Note: the PDK is modified. The flow below ran on IHP SG13G2 with a modified .lib file, in which the cells' delays, pin capacitances and power were randomly rescaled. The results are therefore not those of the original IHP SG13G2. The other PDK files (.lef, .gds, wire RC) are unchanged.

===== src/rtl/cd_spi2csr.sv =====
// cd_spi2csr: SPI mode-0 slave that turns host frames into CDBUS CSR accesses.
// A command byte selects read/write and a fixed 5-bit address; following bytes
// are written, or read back with one-byte prefetch, on that address.
module cd_spi2csr #(
  parameter int unsigned SYNC_STAGES = 2
) (
  input  logic       clk,
  input  logic       reset_n,
  input  logic       spi_sclk,
  input  logic       spi_mosi,
  input  logic       spi_nss,
  output logic       spi_miso,
  output logic       spi_miso_oe,
  output logic       chip_select,
  output logic [4:0] csr_address,
  output logic       csr_read,
  input  logic [7:0] csr_readdata,
  output logic       csr_write,
  output logic [7:0] csr_writedata
);

  typedef enum logic [1:0] {IDLE, CMD, WDATA, RDATA} state_t;

  state_t state, state_next;

  logic [SYNC_STAGES-1:0] sclk_sr, mosi_sr, nss_sr, fill_sr;
  logic       sclk_sync, mosi_sync, nss_sync, sclk_prev;
  logic       armed;
  logic [2:0] bit_cnt;
  logic [7:0] rx_shift, tx_shift;
  logic       rise, fall, byte_done;
  logic       write_fire, read_fire;

  assign sclk_sync = sclk_sr[SYNC_STAGES-1];
  assign mosi_sync = mosi_sr[SYNC_STAGES-1];
  assign nss_sync  = nss_sr[SYNC_STAGES-1];

  assign rise      = sclk_sync & ~sclk_prev & ~nss_sync;
  assign fall      = ~sclk_sync & sclk_prev & ~nss_sync;
  assign byte_done = rise & (bit_cnt == 3'd7);

  // MISO follows the top of the transmit shifter while selected
  always_comb begin
    spi_miso = ~nss_sync & tx_shift[7];
  end

  // State register
  always_ff @(posedge clk) begin
    if (!reset_n) state <= IDLE;
    else          state <= state_next;
  end

  // Next-state and strobe decode
  always_comb begin
    state_next = state;
    write_fire = 1'b0;
    read_fire  = 1'b0;
    unique case (state)
      // armed requires a genuine nss high after reset, so a frame already in
      // progress when reset was released is ignored until nss toggles.
      IDLE:  if (armed && !nss_sync) state_next = CMD;
      CMD:   if (byte_done) begin
               // rw bit (command bit 7) sits at rx_shift[6] on the 8th edge
               state_next = rx_shift[6] ? WDATA : RDATA;
               read_fire  = ~rx_shift[6];
             end
      WDATA: write_fire = byte_done;
      RDATA: read_fire  = byte_done;
      default: state_next = IDLE;
    endcase
    if (state != IDLE && nss_sync) begin
      state_next = IDLE;
      write_fire = 1'b0;
      read_fire  = 1'b0;
    end
  end

  // Synchronizers, shifters, and registered outputs
  always_ff @(posedge clk) begin
    if (!reset_n) begin
      sclk_sr       <= '0;
      mosi_sr       <= '0;
      nss_sr        <= '1;
      fill_sr       <= '0;
      sclk_prev     <= 1'b0;
      armed         <= 1'b0;
      bit_cnt       <= '0;
      rx_shift      <= '0;
      tx_shift      <= '0;
      spi_miso_oe   <= 1'b0;
      chip_select   <= 1'b0;
      csr_address   <= '0;
      csr_read      <= 1'b0;
      csr_write     <= 1'b0;
      csr_writedata <= '0;
    end else begin
      sclk_sr     <= {sclk_sr[SYNC_STAGES-2:0], spi_sclk};
      mosi_sr     <= {mosi_sr[SYNC_STAGES-2:0], spi_mosi};
      nss_sr      <= {nss_sr[SYNC_STAGES-2:0], spi_nss};
      // fill_sr marks when the nss chain holds only post-reset samples
      fill_sr     <= {fill_sr[SYNC_STAGES-2:0], 1'b1};
      sclk_prev   <= sclk_sync;
      armed       <= armed | (fill_sr[SYNC_STAGES-1] & nss_sync);
      spi_miso_oe <= ~nss_sync;
      chip_select <= (state_next != IDLE);
      csr_write   <= write_fire;
      csr_read    <= read_fire;
      if (write_fire)
        csr_writedata <= {rx_shift[6:0], mosi_sync};
      if (state == CMD && byte_done)
        csr_address <= {rx_shift[3:0], mosi_sync};
      if (state_next == IDLE) begin
        bit_cnt  <= '0;
        rx_shift <= '0;
        tx_shift <= '0;
      end else if (state != IDLE) begin
        if (rise) begin
          rx_shift <= {rx_shift[6:0], mosi_sync};
          bit_cnt  <= bit_cnt + 3'd1;
        end
        // A byte just loaded at a boundary must not be shifted by the
        // falling edge that follows the boundary rise (bit_cnt is 0 then).
        if (csr_read)
          tx_shift <= csr_readdata;
        else if (fall && bit_cnt != 3'd0)
          tx_shift <= {tx_shift[6:0], 1'b0};
      end
    end
  end

endmodule


===== config.mk =====
export PLATFORM = ihp-sg13g2
export DESIGN_NAME = cd_spi2csr
export DESIGN_NICKNAME = d
export VERILOG_FILES = /design/src/rtl/cd_spi2csr.sv
export SDC_FILE = /design/constraint.sdc
export NUM_CORES = 1
export LEC_CHECK = 0
export BUFFER_PORTS_ARGS = -buffer_cell sg13g2_buf_2
export CAP_MARGIN = 20
export CORE_MARGIN = 22
export CORE_UTILIZATION = 40
export CTS_CLUSTER_SIZE = 4
export DETAILED_ROUTE_END_ITERATION = 10
export LIB_FILES = /design/modified/sg13g2_stdcell_typ_1p20V_25C.lib
export PLACE_DENSITY = 0.61
export SYNTH_ARGS = -nofsm -noshare
export SYNTH_HDL_FRONTEND = slang
export SYNTH_SLANG_ARGS = --single-unit
export TNS_END_PERCENT = 100

===== constraint.sdc =====
create_clock -name clk -period 1.5 [get_ports clk]
set_input_delay 0.225 -clock clk [delete_from_list [all_inputs] [get_ports clk]]
set_output_delay 0.225 -clock clk [all_outputs]
set_load 0.02 [all_outputs]

===== ihp-sg13g2_excerpts/config.mk =====
# From ihp-sg13g2/config.mk (excerpt)
# A value set with ?= is a default, which the design's own settings replace.
export DONT_USE_CELLS += \
sg13g2_lgcp_1 \
sg13g2_sighold \
sg13g2_slgcp_1 \
sg13g2_dfrbp_2
export IO_PLACER_V ?= Metal2
export IO_PLACER_H ?= Metal3
export MIN_ROUTING_LAYER    ?= Metal2
export MAX_ROUTING_LAYER    ?= Metal5

===== ihp-sg13g2_excerpts/tech.lef =====
# From ihp-sg13g2/lef/sg13g2_tech.lef (excerpt)
LAYER Metal1
  TYPE ROUTING ;
  DIRECTION HORIZONTAL ;
  PITCH 0.42 ;
  WIDTH 0.16 ;
END Metal1
LAYER Metal2
  TYPE ROUTING ;
  DIRECTION VERTICAL ;
  PITCH 0.48 ;
  WIDTH 0.20 ;
END Metal2
LAYER Metal3
  TYPE ROUTING ;
  DIRECTION HORIZONTAL ;
  PITCH 0.42 ;
  WIDTH 0.20 ;
END Metal3
LAYER Metal4
  TYPE ROUTING ;
  DIRECTION VERTICAL ;
  PITCH 0.48 ;
  WIDTH 0.20 ;
END Metal4
LAYER Metal5
  TYPE ROUTING ;
  DIRECTION HORIZONTAL ;
  PITCH 0.42 ;
  WIDTH 0.20 ;
END Metal5
# From ihp-sg13g2/lef/sg13g2_stdcell.lef (excerpt)
SITE CoreSite
  CLASS CORE ;
  SIZE 0.48 BY 3.78 ;
END CoreSite

===== ihp-sg13g2_excerpts/setRC.tcl =====
# From ihp-sg13g2/setRC.tcl (excerpt)
# kohm/um and pF/um, for estimates until the routed wires are extracted.
set_layer_rc -layer Metal2 -resistance 2.53519E-03 -capacitance 1.69121E-04
set_layer_rc -layer Metal3 -resistance 1.54329E-03 -capacitance 1.82832E-04
set_layer_rc -layer Metal4 -resistance 6.31424E-04 -capacitance 1.66454E-04
set_layer_rc -layer Metal5 -resistance 6.84051E-04 -capacitance 8.57431E-05
set_wire_rc -signal -resistance 2.07259E-03 -capacitance 1.73072E-04
set_wire_rc -clock -resistance 2.48603E-03 -capacitance 1.44812E-04

===== ihp-sg13g2_excerpts/modified/cells.lib =====
/* modified .lib: these are not the original PDK's values */
/* Excerpt of the modified library that the flow read. Cells: for some kinds of gate, the type with
   the most instances after synthesis of run 1. Some cells of the worst setup path after layout of
   run 1 are included. Delay tables are given for some arcs of that path, cut to the rows and
   columns near its slews and loads. Where several tables fit an arc's edges, the slowest sets its
   delay; tables that set no delay on this path are left out. The other tables are samples, cut to
   their first index points. Other cells, attributes and tables are omitted. */
/* /design/modified/sg13g2_stdcell_typ_1p20V_25C.lib (modified) */
library (sg13g2_stdcell_typ_1p20V_25C) {
  delay_model : table_lookup;
  capacitive_load_unit (1,pf);
  leakage_power_unit : "1pW";
  time_unit : "1ns";
  voltage_unit : "1V";
  nom_voltage : 1.2;
  power_lut_template (POWER_7x7ds1) {
    variable_1 : input_transition_time;
    variable_2 : total_output_net_capacitance;
  }
  lu_table_template (TIMING_DELAY_7x7ds1) {
    variable_1 : input_net_transition;
    variable_2 : total_output_net_capacitance;
  }
  power_lut_template (passive_POWER_7x1ds1) {
    variable_1 : input_transition_time;
  }
  cell (sg13g2_a21oi_1) {
    area : 9.072;
    cell_leakage_power : 84.713;
    pin (Y) {
      direction : "output";
      function : "!((A1*A2)+B1)";
      timing () {
        related_pin : "A1";
        timing_sense : negative_unate;
        timing_type : combinational;
        cell_rise (TIMING_DELAY_7x7ds1) {
          index_1 ("0.0186, 0.0966");
          index_2 ("0.001, 0.0234");
          values ( \
            "0.0309607, 0.117944", \
            "0.0479475, 0.139367" \
          );
        }
      }
      internal_power () {
        related_pin : "B1";
        rise_power (POWER_7x7ds1) {
          index_1 ("0.0186, 0.0966, 0.174");
          index_2 ("0.001, 0.0234, 0.039");
          values ( \
            "0.00266778, 0.00320006, 0.00315096", \
            "0.00259707, 0.00290401, 0.00296115", \
            "0.00278027, 0.00281295, 0.00288373" \
          );
        }
      }
    }
    pin (A1) {
      direction : "input";
      capacitance : 0.00322489;
    }
    pin (A2) {
      direction : "input";
      capacitance : 0.00326295;
    }
    pin (B1) {
      direction : "input";
      capacitance : 0.00307977;
    }
  }
  cell (sg13g2_and2_1) {
    area : 9.072;
    cell_leakage_power : 143.114;
    pin (X) {
      direction : "output";
      function : "(A*B)";
      timing () {
        related_pin : "A";
        timing_sense : positive_unate;
        timing_type : combinational;
        cell_rise (TIMING_DELAY_7x7ds1) {
          index_1 ("0.0186, 0.0966, 0.174");
          index_2 ("0.001, 0.0234, 0.039");
          values ( \
            "0.0563529, 0.11482, 0.151967", \
            "0.0837141, 0.143008, 0.180091", \
            "0.101669, 0.161666, 0.198941" \
          );
        }
      }
    }
    pin (A) {
      direction : "input";
      capacitance : 0.00223745;
    }
    pin (B) {
      direction : "input";
      capacitance : 0.00223179;
    }
  }
  cell (sg13g2_buf_1) {
    area : 7.2576;
    pin (X) {
      direction : "output";
      function : "A";
      timing () {
        related_pin : "A";
        timing_sense : positive_unate;
        timing_type : combinational;
        cell_rise (TIMING_DELAY_7x7ds1) {
          index_1 ("0.0966, 0.174, 0.3294, 0.6408");
          index_2 ("0.001, 0.0234, 0.039");
          values ( \
            "0.0854635, 0.153705, 0.198661", \
            "0.106902, 0.175902, 0.220773", \
            "0.136895, 0.208785, 0.253572", \
            "0.177218, 0.256478, 0.300881" \
          );
        }
      }
    }
    pin (A) {
      direction : "input";
      capacitance : 0.0024671;
    }
  }
  cell (sg13g2_buf_4) {
    area : 14.5152;
    cell_leakage_power : 452.054;
    pin (X) {
      direction : "output";
      function : "A";
    }
    pin (A) {
      direction : "input";
      capacitance : 0.00403534;
    }
  }
  cell (sg13g2_dfrbpq_1) {
    area : 48.9888;
    cell_leakage_power : 336.941;
    pin (Q) {
      direction : "output";
      function : "IQ";
      timing () {
        related_pin : "CLK";
        timing_sense : non_unate;
        timing_type : rising_edge;
        cell_fall (TIMING_DELAY_7x7ds1) {
          index_1 ("0.0186, 0.0966");
          index_2 ("0.001, 0.0234");
          values ( \
            "0.0956567, 0.129653", \
            "0.118974, 0.153049" \
          );
        }
      }
    }
    pin (CLK) {
      direction : "input";
      capacitance : 0.00218805;
      internal_power () {
        rise_power (passive_POWER_7x1ds1) {
          index_1 ("0.0186, 0.0966, 0.174");
          values ( \
            "0.0131457, 0.012686, 0.0127174" \
          );
        }
      }
    }
    pin (D) {
      direction : "input";
      capacitance : 0.0011215;
    }
    pin (RESET_B) {
      direction : "input";
      capacitance : 0.00401846;
    }
    ff (IQ,IQN) {
      clear : "RESET_B'";
      clocked_on : "CLK";
      next_state : "D";
    }
  }
  cell (sg13g2_inv_1) {
    area : 5.4432;
    cell_leakage_power : 51.0326;
    pin (Y) {
      direction : "output";
      function : "!(A)";
      timing () {
        related_pin : "A";
        timing_sense : negative_unate;
        timing_type : combinational;
        cell_rise (TIMING_DELAY_7x7ds1) {
          index_1 ("0.0186, 0.0966");
          index_2 ("0.001, 0.0234, 0.039");
          values ( \
            "0.0164518, 0.0679175, 0.10251", \
            "0.0318667, 0.101903, 0.137874" \
          );
        }
      }
    }
    pin (A) {
      direction : "input";
      capacitance : 0.00298215;
    }
  }
  cell (sg13g2_mux2_1) {
    area : 18.144;
    cell_leakage_power : 162.584;
    pin (X) {
      direction : "output";
      function : "(!S*A0)+(S*A1)";
      timing () {
        related_pin : "A0";
        timing_sense : positive_unate;
        timing_type : combinational;
        cell_rise (TIMING_DELAY_7x7ds1) {
          index_1 ("0.0186, 0.0966");
          index_2 ("0.001, 0.0234");
          values ( \
            "0.0824283, 0.156109", \
            "0.119481, 0.193509" \
          );
        }
      }
      internal_power () {
        related_pin : "S";
        rise_power (POWER_7x7ds1) {
          index_1 ("0.0186, 0.0966");
          index_2 ("0.001, 0.0234, 0.039");
          values ( \
            "0.008986, 0.0093628, 0.00939002", \
            "0.00889558, 0.00925326, 0.00931108" \
          );
        }
      }
    }
    pin (A0) {
      direction : "input";
      capacitance : 0.00250249;
    }
    pin (A1) {
      direction : "input";
      capacitance : 0.00259615;
    }
    pin (S) {
      direction : "input";
      capacitance : 0.00454528;
    }
  }
  cell (sg13g2_nand2_1) {
    area : 7.2576;
    cell_leakage_power : 53.6221;
    pin (Y) {
      direction : "output";
      function : "!(A*B)";
    }
    pin (A) {
      direction : "input";
      capacitance : 0.00210673;
    }
    pin (B) {
      direction : "input";
      capacitance : 0.00217403;
    }
  }
  cell (sg13g2_nand2b_1) {
    area : 9.072;
    pin (Y) {
      direction : "output";
      function : "!(!A_N*B)";
      timing () {
        related_pin : "A_N";
        timing_sense : positive_unate;
        timing_type : combinational;
        cell_fall (TIMING_DELAY_7x7ds1) {
          index_1 ("0.0186, 0.0966, 0.174");
          index_2 ("0.0234, 0.039");
          values ( \
            "0.150752, 0.211627", \
            "0.181913, 0.242934", \
            "0.201178, 0.262201" \
          );
        }
      }
    }
    pin (A_N) {
      direction : "input";
      capacitance : 0.00163679;
    }
    pin (B) {
      direction : "input";
      capacitance : 0.00220852;
    }
  }
  cell (sg13g2_nand3_1) {
    area : 9.072;
    pin (Y) {
      direction : "output";
      function : "!(A*B*C)";
      timing () {
        related_pin : "C";
        timing_sense : negative_unate;
        timing_type : combinational;
        cell_fall (TIMING_DELAY_7x7ds1) {
          index_1 ("0.0186, 0.0966, 0.174");
          index_2 ("0.001, 0.0234");
          values ( \
            "0.0542935, 0.182887", \
            "0.0787483, 0.212575", \
            "0.0948945, 0.237674" \
          );
        }
      }
    }
    pin (A) {
      direction : "input";
      capacitance : 0.00210223;
    }
    pin (B) {
      direction : "input";
      capacitance : 0.00219693;
    }
    pin (C) {
      direction : "input";
      capacitance : 0.00217479;
    }
  }
  cell (sg13g2_nor3_1) {
    area : 9.072;
    cell_leakage_power : 94.1333;
    pin (Y) {
      direction : "output";
      function : "!(A+B+C)";
    }
    pin (A) {
      direction : "input";
      capacitance : 0.00286043;
    }
    pin (B) {
      direction : "input";
      capacitance : 0.00287115;
    }
    pin (C) {
      direction : "input";
      capacitance : 0.00275382;
    }
  }
  cell (sg13g2_nor4_2) {
    area : 21.7728;
    pin (Y) {
      direction : "output";
      function : "!(A+B+C+D)";
      timing () {
        related_pin : "B";
        timing_sense : negative_unate;
        timing_type : combinational;
        cell_rise (TIMING_DELAY_7x7ds1) {
          index_1 ("0.0966, 0.174, 0.3294");
          index_2 ("0.001, 0.0468, 0.078");
          values ( \
            "0.102782, 0.318168, 0.462377", \
            "0.115662, 0.334731, 0.479244", \
            "0.133407, 0.366137, 0.511429" \
          );
        }
      }
    }
    pin (A) {
      direction : "input";
      capacitance : 0.00547094;
    }
    pin (B) {
      direction : "input";
      capacitance : 0.0054313;
    }
    pin (C) {
      direction : "input";
      capacitance : 0.00538846;
    }
    pin (D) {
      direction : "input";
      capacitance : 0.00525727;
    }
  }
  cell (sg13g2_o21ai_1) {
    area : 9.072;
    cell_leakage_power : 97.5128;
    pin (Y) {
      direction : "output";
      function : "!((A1+A2)*B1)";
      timing () {
        related_pin : "B1";
        timing_sense : negative_unate;
        timing_type : combinational;
        when : "(!A1 * A2)";
        cell_rise (TIMING_DELAY_7x7ds1) {
          index_1 ("0.0186, 0.0966, 0.174");
          index_2 ("0.001, 0.0234");
          values ( \
            "0.0178237, 0.0706268", \
            "0.0339946, 0.100134", \
            "0.0425084, 0.124746" \
          );
        }
      }
    }
    pin (A1) {
      direction : "input";
      capacitance : 0.00276467;
    }
    pin (A2) {
      direction : "input";
      capacitance : 0.00273929;
    }
    pin (B1) {
      direction : "input";
      capacitance : 0.0026319;
    }
  }
  cell (sg13g2_or2_1) {
    area : 9.072;
    cell_leakage_power : 119.491;
    pin (X) {
      direction : "output";
      function : "(A+B)";
      timing () {
        related_pin : "A";
        timing_sense : positive_unate;
        timing_type : combinational;
        cell_rise (TIMING_DELAY_7x7ds1) {
          index_1 ("0.0186, 0.0966");
          index_2 ("0.001, 0.0234, 0.039");
          values ( \
            "0.0614397, 0.133352, 0.180694", \
            "0.101948, 0.174431, 0.22183" \
          );
        }
      }
    }
    pin (A) {
      direction : "input";
      capacitance : 0.00219719;
    }
    pin (B) {
      direction : "input";
      capacitance : 0.00204444;
    }
  }
  cell (sg13g2_tiehi) {
    area : 7.2576;
    cell_leakage_power : 69.6793;
    pin (L_HI) {
      direction : "output";
      function : "1";
    }
  }
  cell (sg13g2_xnor2_1) {
    area : 14.5152;
    cell_leakage_power : 212.296;
    pin (Y) {
      direction : "output";
      function : "!(A^B)";
      timing () {
        related_pin : "A";
        timing_sense : non_unate;
        timing_type : combinational;
        cell_rise (TIMING_DELAY_7x7ds1) {
          index_1 ("0.0186, 0.0966");
          index_2 ("0.001, 0.0234, 0.039");
          values ( \
            "0.0571159, 0.195736, 0.290164", \
            "0.0860347, 0.229512, 0.324323" \
          );
        }
      }
    }
    pin (A) {
      direction : "input";
      capacitance : 0.00449743;
    }
    pin (B) {
      direction : "input";
      capacitance : 0.00407065;
    }
  }
}

# results with the modified .lib
# Word level (Yosys, flattened, before mapping)
# Index checks and enable logic that the tools add are counted.
# word_totals
ff_bits,47
latch_bits,0
ram_bits,0
romBits,0
inputBits,13
out_inout_bits,18
elab_cells,62
memories,0
# op_classes
n_addsub,1
multipliers,0
n_div,0
n_lt_le_gt_ge,0
eq_ne,4
n_shift,0
mux,12
n_bitwise,13
n_reduce_logical,15
# ops
operator,count
$mux W8,2
$and A1 B1 Y1,7
$mux W2,3
$reduce_bool A2 Y1,3
$mux W1,5
$not A1 Y1,5
$eq A2 B2 Y1 const B,2
$logic_and A1 B1 Y1,4
$logic_not A2 Y1,2
$pmux W2 S2,1
$reduce_and A2 Y1,2
$reduce_or A2 Y1,2
$add A3 B1 Y3 const B,1
$eq A3 B3 Y1 const B,1
$reduce_bool A3 Y1,1
$eq A2 B1 Y1 const B,1
$pmux W1 S2,1
$logic_not A1 Y1,1
$or A1 B1 Y1,1

# Depth between registers and ports, before layout
# Gate-level depths: netlist of run 1.
# logic_depth
depth_word,9
ltp_mapped,6
depth_no_buf,4

# Least setup slack after synthesis of run 1
# Ideal clock, no wire load.
# synth_timing
path_type,flip-flop to flip-flop
start,register sclk_prev
end,register csr_address[2]
setup_ns,0.072
arrival_ns,0.714
required_ns,1.428
setup_slack_ns,0.714
stages_incl_launch_ff,6
path_buffers,1
period_less_slack_ns,0.786
cell_sequence,dfrbpq_1 > nand2b_1 > buf_4 > nor4_2 > mux2_1 > and2_1
# synth_between
elab_chain_cells,5
# synth_rtl
item,line_no,text
from (decl),27,"logic sclk_sync, mosi_sync, nss_sync, sclk_prev;"
from (signal assigned),102,sclk_prev <= sclk_sync;
$not A1 Y1,38,assign rise = sclk_sync & ~sclk_prev & ~nss_sync;
$and A1 B1 Y1 (2 in series),38,
$and A1 B1 Y1,40,assign byte_done = rise & (bit_cnt == 3'd7);
$logic_and A1 B1 Y1,110,if (state == CMD && byte_done)
to (signal assigned),111,"csr_address <= {rx_shift[3:0], mosi_sync};"
to (decl),15,"output logic [4:0] csr_address,"
# No other way between the ends.
# A chain may end at the register's enable or synchronous reset.

# Worst setup path in the final report of run 1
# layout_timing
start,register sclk_prev
end,register csr_writedata[3]
# layout_between
elab_chain_cells,6
# layout_rtl
item,line_no,text
$not A1 Y1,38,
$and A1 B1 Y1 (2 in series),38,
$and A1 B1 Y1,40,
$mux W1,58,unique case (state)
$mux W1,71,if (state != IDLE && nss_sync) begin
to (signal assigned),109,"csr_writedata <= {rx_shift[6:0], mosi_sync};"
to (decl),19,output logic [7:0] csr_writedata
# No other way between the ends.

# Use of the excerpt's cells after synthesis of run 1
# synth_cells_by_type
lib_cell,count,area_um2
dfrbpq_1,47,2302.5
a21oi_1,19,172.4
nor3_1,19,172.4
nand2_1,18,130.6
mux2_1,12,217.7
and2_1,12,108.9
nand2b_1,12,108.9
nand3_1,9,81.6
o21ai_1,9,81.6
buf_4,5,72.6
buf_1,5,36.3
inv_1,5,27.2
xnor2_1,3,43.5
nor4_2,2,43.5
or2_1,2,18.1
tiehi,1,7.3
other types (9),18,190.5
all cells,198,3815.7

# Cell delays on the worst setup path of the routed design of run 1
# With extracted wires. A load is pins plus wire; the timer also models wire resistance, so a delay can differ from the table's value at that load.
# layout_path_start
path_type,flip-flop to flip-flop
launch_clk_at_ns,0.2360
# layout_path_arcs
lib_cell,pins,edges,wire_delay_in_ns,input_transition_ns,fanout,load_cap_pF,cell_delay_ns
dfrbpq_1,CLK -> Q,rise -> fall,0.0000,0.0451,2,0.0050,0.1097
nand2b_1,A_N -> Y,fall -> fall,0.0000,0.0156,6,0.0317,0.1815
nor4_2,B -> Y,fall -> rise,0.0007,0.1789,8,0.0292,0.2511
buf_1,A -> X,rise -> rise,0.0006,0.2329,8,0.0263,0.1966
buf_1,A -> X,rise -> rise,0.0004,0.1179,3,0.0103,0.1198
nand3_1,C -> Y,rise -> fall,0.0000,0.0544,1,0.0036,0.0805
o21ai_1,B1 -> Y,fall -> rise,0.0000,0.0632,1,0.0013,0.0280
# layout_path_end
arrival_ns,1.2050
required_ns,1.6620
setup_slack_ns,0.4570

# results with the modified .lib
==> run_results.csv, run 1 <==
group,metric,value,unit
run_status,status,"completed",
synthesis,syn_avg_cell_area,19.27,um^2
power,p_leak,353.7,nW
layout,final_cell_mix,"dfrbpq_1, tiehi, buf_2",
floorplan,die_x,141.7,um
synthesis,yosysWarnings,1,
layout,ff_latch_area,2302,um^2
hold_path,hold_depth,2,
power,swShare,0.1093,
power,p_int,2.187,mW
power,switchingPower,268.5,uW
sta,fin_setup_tns,0,ns
layout,multi_input_area,1337,um^2
route,vias,1471,
sta,fmax,0.9588,GHz
worst_setup_path,end_kind,"flop",
worst_setup_path,r2r-start,"sclk_prev",
synthesis,synthTopCellsByArea,"dfrbpq_1, mux2_1, a21oi_1",
clock_tree,cts.path.max_buffers,2,
clock_tree,htree_levels,3,
synthesis,synth_top_area_cell,"dfrbpq_1",
sta,rsz0062_at_grt,"no",
global_route,antenna_found_initial,0,
hold_path,worstHoldEndpoint,"sclk_sr[0]",
clock_tree,cts.sinks,47,
layout,stdcell_area,4498,um^2
route,wl_per_cell,20.84,um
sta,finalClockSkew,0.006327,ns
worst_setup_path,arrival,1.20,ns
sta,finalCritPeriodShare,0.6953,
worst_setup_path,reg2reg_depth,6,
route,wl,5.897,mm
clock_tree,cts_tree,"built",
floorplan,die_h,141.7,um
layout,n_fill_cell,547,
floorplan,core,9208,um^2
clock_tree,numCtsBuffers,9,
worst_setup_path,critPathLaunchType,"flop",
sta,finalCriticalPeriod,1.043,ns
layout,diodes,0,
layout,drive_gt1_frac,0.1484,
layout,nets,297,
global_route,grt_pass1_vias,1582,
layout,area_delta_synth_final,17.88,%
placed_design,hpwl,4.527,mm
floorplan,tap_cells,0,
route,vias_per_cell,5.198,
worst_setup_path,cp.required,1.66,ns
power,power.share.sequential,0.825,
synthesis,yosysTopAreaCellShare,0.6034,
synthesis,netlist_area,3816,um^2
clock_tree,ctsHoldBuffers,0,
clock_tree,cts_root_buf,"buf_4",
placed_design,place_congestion,0.4970,
worst_setup_path,rr_endpoint,"csr_writedata[3]",
power,vdd_drop_max,0.002952,V
floorplan,initial_core_util,0.4144,
power,power.density,546.0,nW/um^2
floorplan,ios,31,
route,ant_nets,0,
worst_setup_path,crit_fanout,8,
clock_tree,clock_latency,0.24,ns
global_route,globalRouteTotalUtil,0.04349,
global_route,grt_pass1_wl,9.424,mm
sta,maxSlewViolCount,0,
sta,maxSlewHeadroom,0.8641,
clock_tree,ctsResizeCount,0,
power,share_comb_of_total_power,0.016,
route,drtIter0Drc,55,
synthesis,ys_ff_latch,47,
global_route,grt_max_degree,9,
route,drtPass1Iterations,4,
sta,finalHoldWorstSlack,0.1188,ns
clock_tree,cts_setup_buffers,0,
sta,drv_fanout,0,
synthesis,synthCells,198,
floorplan,fp-row-count,25,
worst_setup_path,r2r_slack,0.46,ns
hold_path,hp-class,"input pin to flop",
sta,hold_violations,0,
synthesis,synth.distinct_cells,25,
hold_path,worstHoldStart,"spi_sclk",
placed_design,io_buffer_count,30,
clock_tree,clk_pin_slew_worst_paths,0.05,ns
global_route,grt_overflow,0,
synthesis,yosysSeqAreaShare,0.6034,
worst_setup_path,critical_path_class,"flop to flop",
placed_design,post_dp_cell_area,4360,um^2
run,maxCapViolCount,0,
route,drc_errors,0,
worst_setup_path,startpoint,"sclk_prev",
power,clkPwrFrac,0.159,
sta,worst_pin_slew,0.3408,ns
layout,fin_util,0.4885,
sta,report.final.setup_viol,0,
floorplan,dieArea,20070,um^2
## state kept, by name (all words and copies together), names as in the netlist
| signal | count |
|---|---|
| nss_sr | 2 |
| armed | 1 |
| mosi_sr | 2 |
| bit_cnt | 3 |
| csr_writedata | 8 |
| tx_shift | 8 |
| sclk_sr | 2 |
| state | 2 |
| sclk_prev | 1 |
| spi_miso_oe | 1 |
| csr_address | 5 |
| csr_read | 1 |
| fill_sr | 2 |
| csr_write | 1 |
| rx_shift | 7 |
| chip_select | 1 |
## worst max-delay path by stage
| stage | end | slack, ns |
|---|---|---|
| floorplan | csr_address[2] | 0.71 |
| global placement | csr_writedata[3] | 0.52 |
| detailed placement | csr_writedata[3] | 0.47 |
| CTS | csr_writedata[3] | 0.45 |
| global route | csr_writedata[3] | 0.37 |
| finish | csr_writedata[3] | 0.46 |
## cells in the mapped netlist
master	count
nand2_1	18
buf_8	1
nand2b_2	1
and3_1	1
nor4_1	3
buf_1	5
nand2b_1	12
mux2_1	12
a21o_1	1
and2_1	12
a21oi_1	19
o21ai_1	9
buf_2	1
buf_4	5
nand3_1	9
nor2_1	5
or2_1	2
nor3_1	19
inv_1	5
nand3b_1	1
nor2b_1	4
nor4_2	2
xnor2_1	3
tiehi	1
dfrbpq_1	47
## area by class of cell
type	count	area share
clock buffers	10	0.03066
tie cells	47	0.07584
flip-flops and latches	47	0.5119
inverters	5	0.006051
repair buffers	41	0.07826
multi-input cells	133	0.2973
## power by group through the flow
| stage | sequential, mW | combinational, mW | clock [mW] |
|---|---|---|---|
| 2_1_floorplan | 2.05 | 0.0268 | 0 |
| 3_3_place_gp | 2.05 | 0.0379 | 0 |
| 4_1_cts | 2.03 | 0.0388 | 0.409 |
| 6_report | 2.03 | 0.0400 | 0.390 |
| 3_5_place_dp | 2.05 | 0.0388 | 0 |
| 5_1_grt | 2.02 | 0.0471 | 0.447 |
## per-stage QoR
stage / setup slack (ns) / instances / total power, mW
6_report: 0.4571 / 283 / 2.456
5_1_grt: 0.3701 / 283 / 2.519
4_1_cts: 0.4528 / 283 / 2.473
3_5_place_dp: 0.4748 / 273 / 2.090
3_3_place_gp: 0.5166 / 273 / 2.089
2_1_floorplan: 0.7143 / 244 / 2.076
## layer usage
metal   track usage  wire length, um
Metal5            0                0
Metal4            0               62
Metal3      0.06823             2596
Metal2       0.1111             3238
## logic make-up after synthesis
logic type      after synthesis  synth area share
simple gates                 89            0.2121
xor+xnor                      3           0.01141
other cells                   1          0.001902
mux                          12           0.05706
flops                        47            0.6034
buf+inv                      17           0.04422
compound gates               29           0.06990
## worst max-delay path: stages, from the launching register on
cell and delay, ns:
dfrbpq_1 0.11, nand2b_1 0.18, nor4_2 0.25, buf_1 0.20, buf_1 0.12, nand3_1 0.08
o21ai_1 0.03
No activity file was read; power rests on OpenSTA's default activity.
==> run 2: changes to the inputs <==
--- a/config.mk
+++ b/config.mk
@@ -5,6 +5,7 @@
 export SDC_FILE = /design/constraint.sdc
 export NUM_CORES = 1
 export LEC_CHECK = 0
+export ABC_AREA = 1
 export BUFFER_PORTS_ARGS = -buffer_cell sg13g2_buf_2
 export CAP_MARGIN = 20
 export CORE_MARGIN = 22
@@ -12,7 +13,7 @@
 export CTS_CLUSTER_SIZE = 4
 export DETAILED_ROUTE_END_ITERATION = 10
 export LIB_FILES = /design/modified/sg13g2_stdcell_typ_1p20V_25C.lib
-export PLACE_DENSITY = 0.61
+export PLACE_DENSITY = 0.64
 export SYNTH_ARGS = -nofsm -noshare
 export SYNTH_HDL_FRONTEND = slang
 export SYNTH_SLANG_ARGS = --single-unit
==> constraint.sdc (replaced) <==
create_clock -name clk -period 0.9 [get_ports clk]
set_input_delay 0.135 -clock clk [delete_from_list [all_inputs] [get_ports clk]]
set_output_delay 0.135 -clock clk [all_outputs]
set_load 0.02 [all_outputs]
# results with the modified .lib
==> run_results.csv, run 2 <==
group,metric,value,unit
run_status,status,"completed",
sta,drv_fanout,0,
synthesis,synthCells,228,
route,wl_per_cell,18.08,um
layout,multi_input_area,1274,um^2
sta,fin_setup_tns,0,ns
synthesis,synth_top_area_cell,"dfrbpq_1",
sta,finalClockSkew,0.003109,ns
synthesis,synth-main-ff-cell,"dfrbpq_1",
synthesis,ys_ff_latch,47,
synthesis,synth_mux_area_frac,0,
floorplan,ios,31,
sta,finalHoldWorstSlack,0.02474,ns
placed_design,io_buffer_count,30,
synthesis,synth_compound_area_frac,0.1351,
sta,fmax,1.199,GHz
worst_setup_path,end_kind,"output port",
route,drc_errors,0,
clock_tree,clk_pin_slew_worst_paths,0.04,ns
sta,worst_pin_slew,0.2333,ns
route,wl,5.895,mm
layout,drive_gt1_frac,0.1503,
floorplan,dieArea,20020,um^2
floorplan,tap_cells,0,
route,wl_metal3,2.700,mm
placed_design,place_congestion,0.4854,
synthesis,yosys.area_share.simple,0.1924,
clock_tree,clock_latency,0.23,ns
power,switchingPower,430.0,uW
layout,final_cell_mix,"nor2_1, dfrbpq_1, tiehi",
route,wl_metal2,3.165,mm
route,drtPass1Iterations,4,
power,swShare,0.1055,
route,drtIter0Drc,69,
synthesis,synth_commonest_cells,"dfrbpq_1, nor2_1, a21oi_1",
route,routed.top_layer,"Metal4",
route,ant_nets,0,
layout,area_delta_synth_final,21.72,%
layout,ff_latch_area,2302,um^2
worst_setup_path,critPathLaunchType,"flop",
synthesis,synth_xor_xnor_area_share,0.007637,
clock_tree,cts.path.max_buffers,2,
sta,rsz0062_at_grt,"no",
layout,top_regs,"csr_writedata x8, tx_shift x8, rx_shift x7",
clock_tree,cts_tree,"built",
floorplan,die_x,141.5,um
synthesis,synth.distinct_cells,21,
clock_tree,cts.sinks,47,
floorplan,die_h,141.5,um
synthesis,yosysWarnings,1,
sta,hold_violations,0,
clock_tree,htree_levels,3,
synthesis,syn_avg_cell_area,16.67,um^2
sta,maxSlewViolCount,0,
power,p_leak,336.4,nW
floorplan,fp-row-count,25,
worst_setup_path,critical_path_class,"flop to output port",
worst_setup_path,cp.required,0.76,ns
global_route,globalRouteTotalUtil,0.04362,
route,routed-wl-metal4,29,um
global_route,grt_overflow,0,
global_route,grt_max_degree,9,
layout,diodes,0,
clock_tree,cts_root_buf,"buf_4",
power,power.density,880.6,nW/um^2
power,clkPwrFrac,0.156,
power,p_int,3.644,mW
floorplan,core,9163,um^2
sta,finalCritPeriodShare,0.9268,
power,share_comb_of_total_power,0.015,
worst_setup_path,crit_fanout,8,
sta,report.final.setup_viol,0,
global_route,grt_pass1_wl,9.561,mm
layout,n_fill_cell,563,
layout,nets,340,
floorplan,initial_core_util,0.4149,
hold_path,hp-class,"input pin to flop",
placed_design,hpwl,4.644,mm
synthesis,yosysTopAreaCellShare,0.6057,
global_route,antenna_found_initial,0,
power,power.share.sequential,0.829,
clock_tree,numCtsBuffers,9,
synthesis,synthTopCellsByArea,"dfrbpq_1, a21oi_1, nor2_1",
route,vias,1574,
global_route,grt_pass1_vias,1686,
worst_setup_path,r2r_slack,0.11,ns
route,vias_per_cell,4.828,
synthesis,yosysSeqAreaShare,0.6057,
sta,finalCriticalPeriod,0.8341,ns
power,vdd_drop_max,0.004274,V
run,maxCapViolCount,0,
sta,maxSlewHeadroom,0.9070,
synthesis,synth_comb_area_leader,"simple AND/OR/NAND/NOR gates",
worst_setup_path,arrival,0.70,ns
synthesis,netlist_area,3801,um^2
==> run 2: changes by cell type after synthesis, sizes merged, moves of 10 or more <==
cell and delta:
and2 -11, nor2 +45, nand2 -11, nand2b -10
mux2 -12, inv +21, a21oi +21
==> run 2: cells by family (layout without fill, tap and decap cells) <==
kind of cell	Yosys count	after routing
AND/OR/NAND/NOR	88	88
AO/OA/AOI/OAI	56	56
flip-flops	47	47
buffers and inverters	34	86
XOR/XNOR	2	2
other	1	47
==> run 2: cell type report <==
| type | instances | area share |
|---|---|---|
| Inverter | 26 | 0.03059 |
| Timing Repair Buffer | 50 | 0.09294 |
| Multi-Input combinational cell | 146 | 0.2753 |
| Sequential cell | 47 | 0.4976 |
| Clock buffer | 10 | 0.02980 |
| Tie cell | 47 | 0.07373 |
==> run 2: worst max-delay path, cell delays in order (launching register included) <==
cell and delay [ns]:
dfrbpq_1 0.16, buf_1 0.16, buf_2 0.14
==> run 2: path summary, 6_finish.rpt <==
path	from	to	cells after the start
max	csr_read	csr_read	2
min	spi_mosi	mosi_sr[0]	2
max reg2reg	bit_cnt[0]	rx_shift[4]	7
min reg2reg	sclk_sr[0]	sclk_sr[1]	1
==> run 2: metrics by stage <==
step | utilization | instance area (um^2) | power [mW] | setup slack [ns] | std cells
detailed placement | 0.4869 | 4462 | 3.476 | 0.06488 | 314
finish | 0.5050 | 4627 | 4.074 | 0.06591 | 326
floorplan | - | 4135 | 3.452 | 0.1578 | 274
CTS | 0.5038 | 4616 | 4.116 | 0.05066 | 325
global placement | 0.4869 | 4462 | 3.474 | 0.09349 | 314
global route | 0.5050 | 4627 | 4.194 | 0.006314 | 326
==> run 2: per-layer routing <==
layer	track usage	vias up
Metal1	-	926
Metal2	0.1073	640
Metal3	0.07148	8
Metal4	0	0
Metal5	0	-
==> run 2: power by group through the flow <==
stage          registers, mW  logic, mW  clock network, mW
2_1_floorplan           3.42     0.0352                  0
3_3_place_gp            3.42     0.0562                  0
3_5_place_dp            3.42     0.0574                  0
4_1_cts                 3.37     0.0591              0.682
5_1_grt                 3.37     0.0754              0.746
6_report                3.38     0.0617              0.635
==> run 2: timing repair <==
item	4_1_cts	5_1_grt
endpoints found under the hold margin	1	0
resized for setup	0	2
hold buffers	1	0
setup buffers	0	1
setup endpoints to repair	0	9
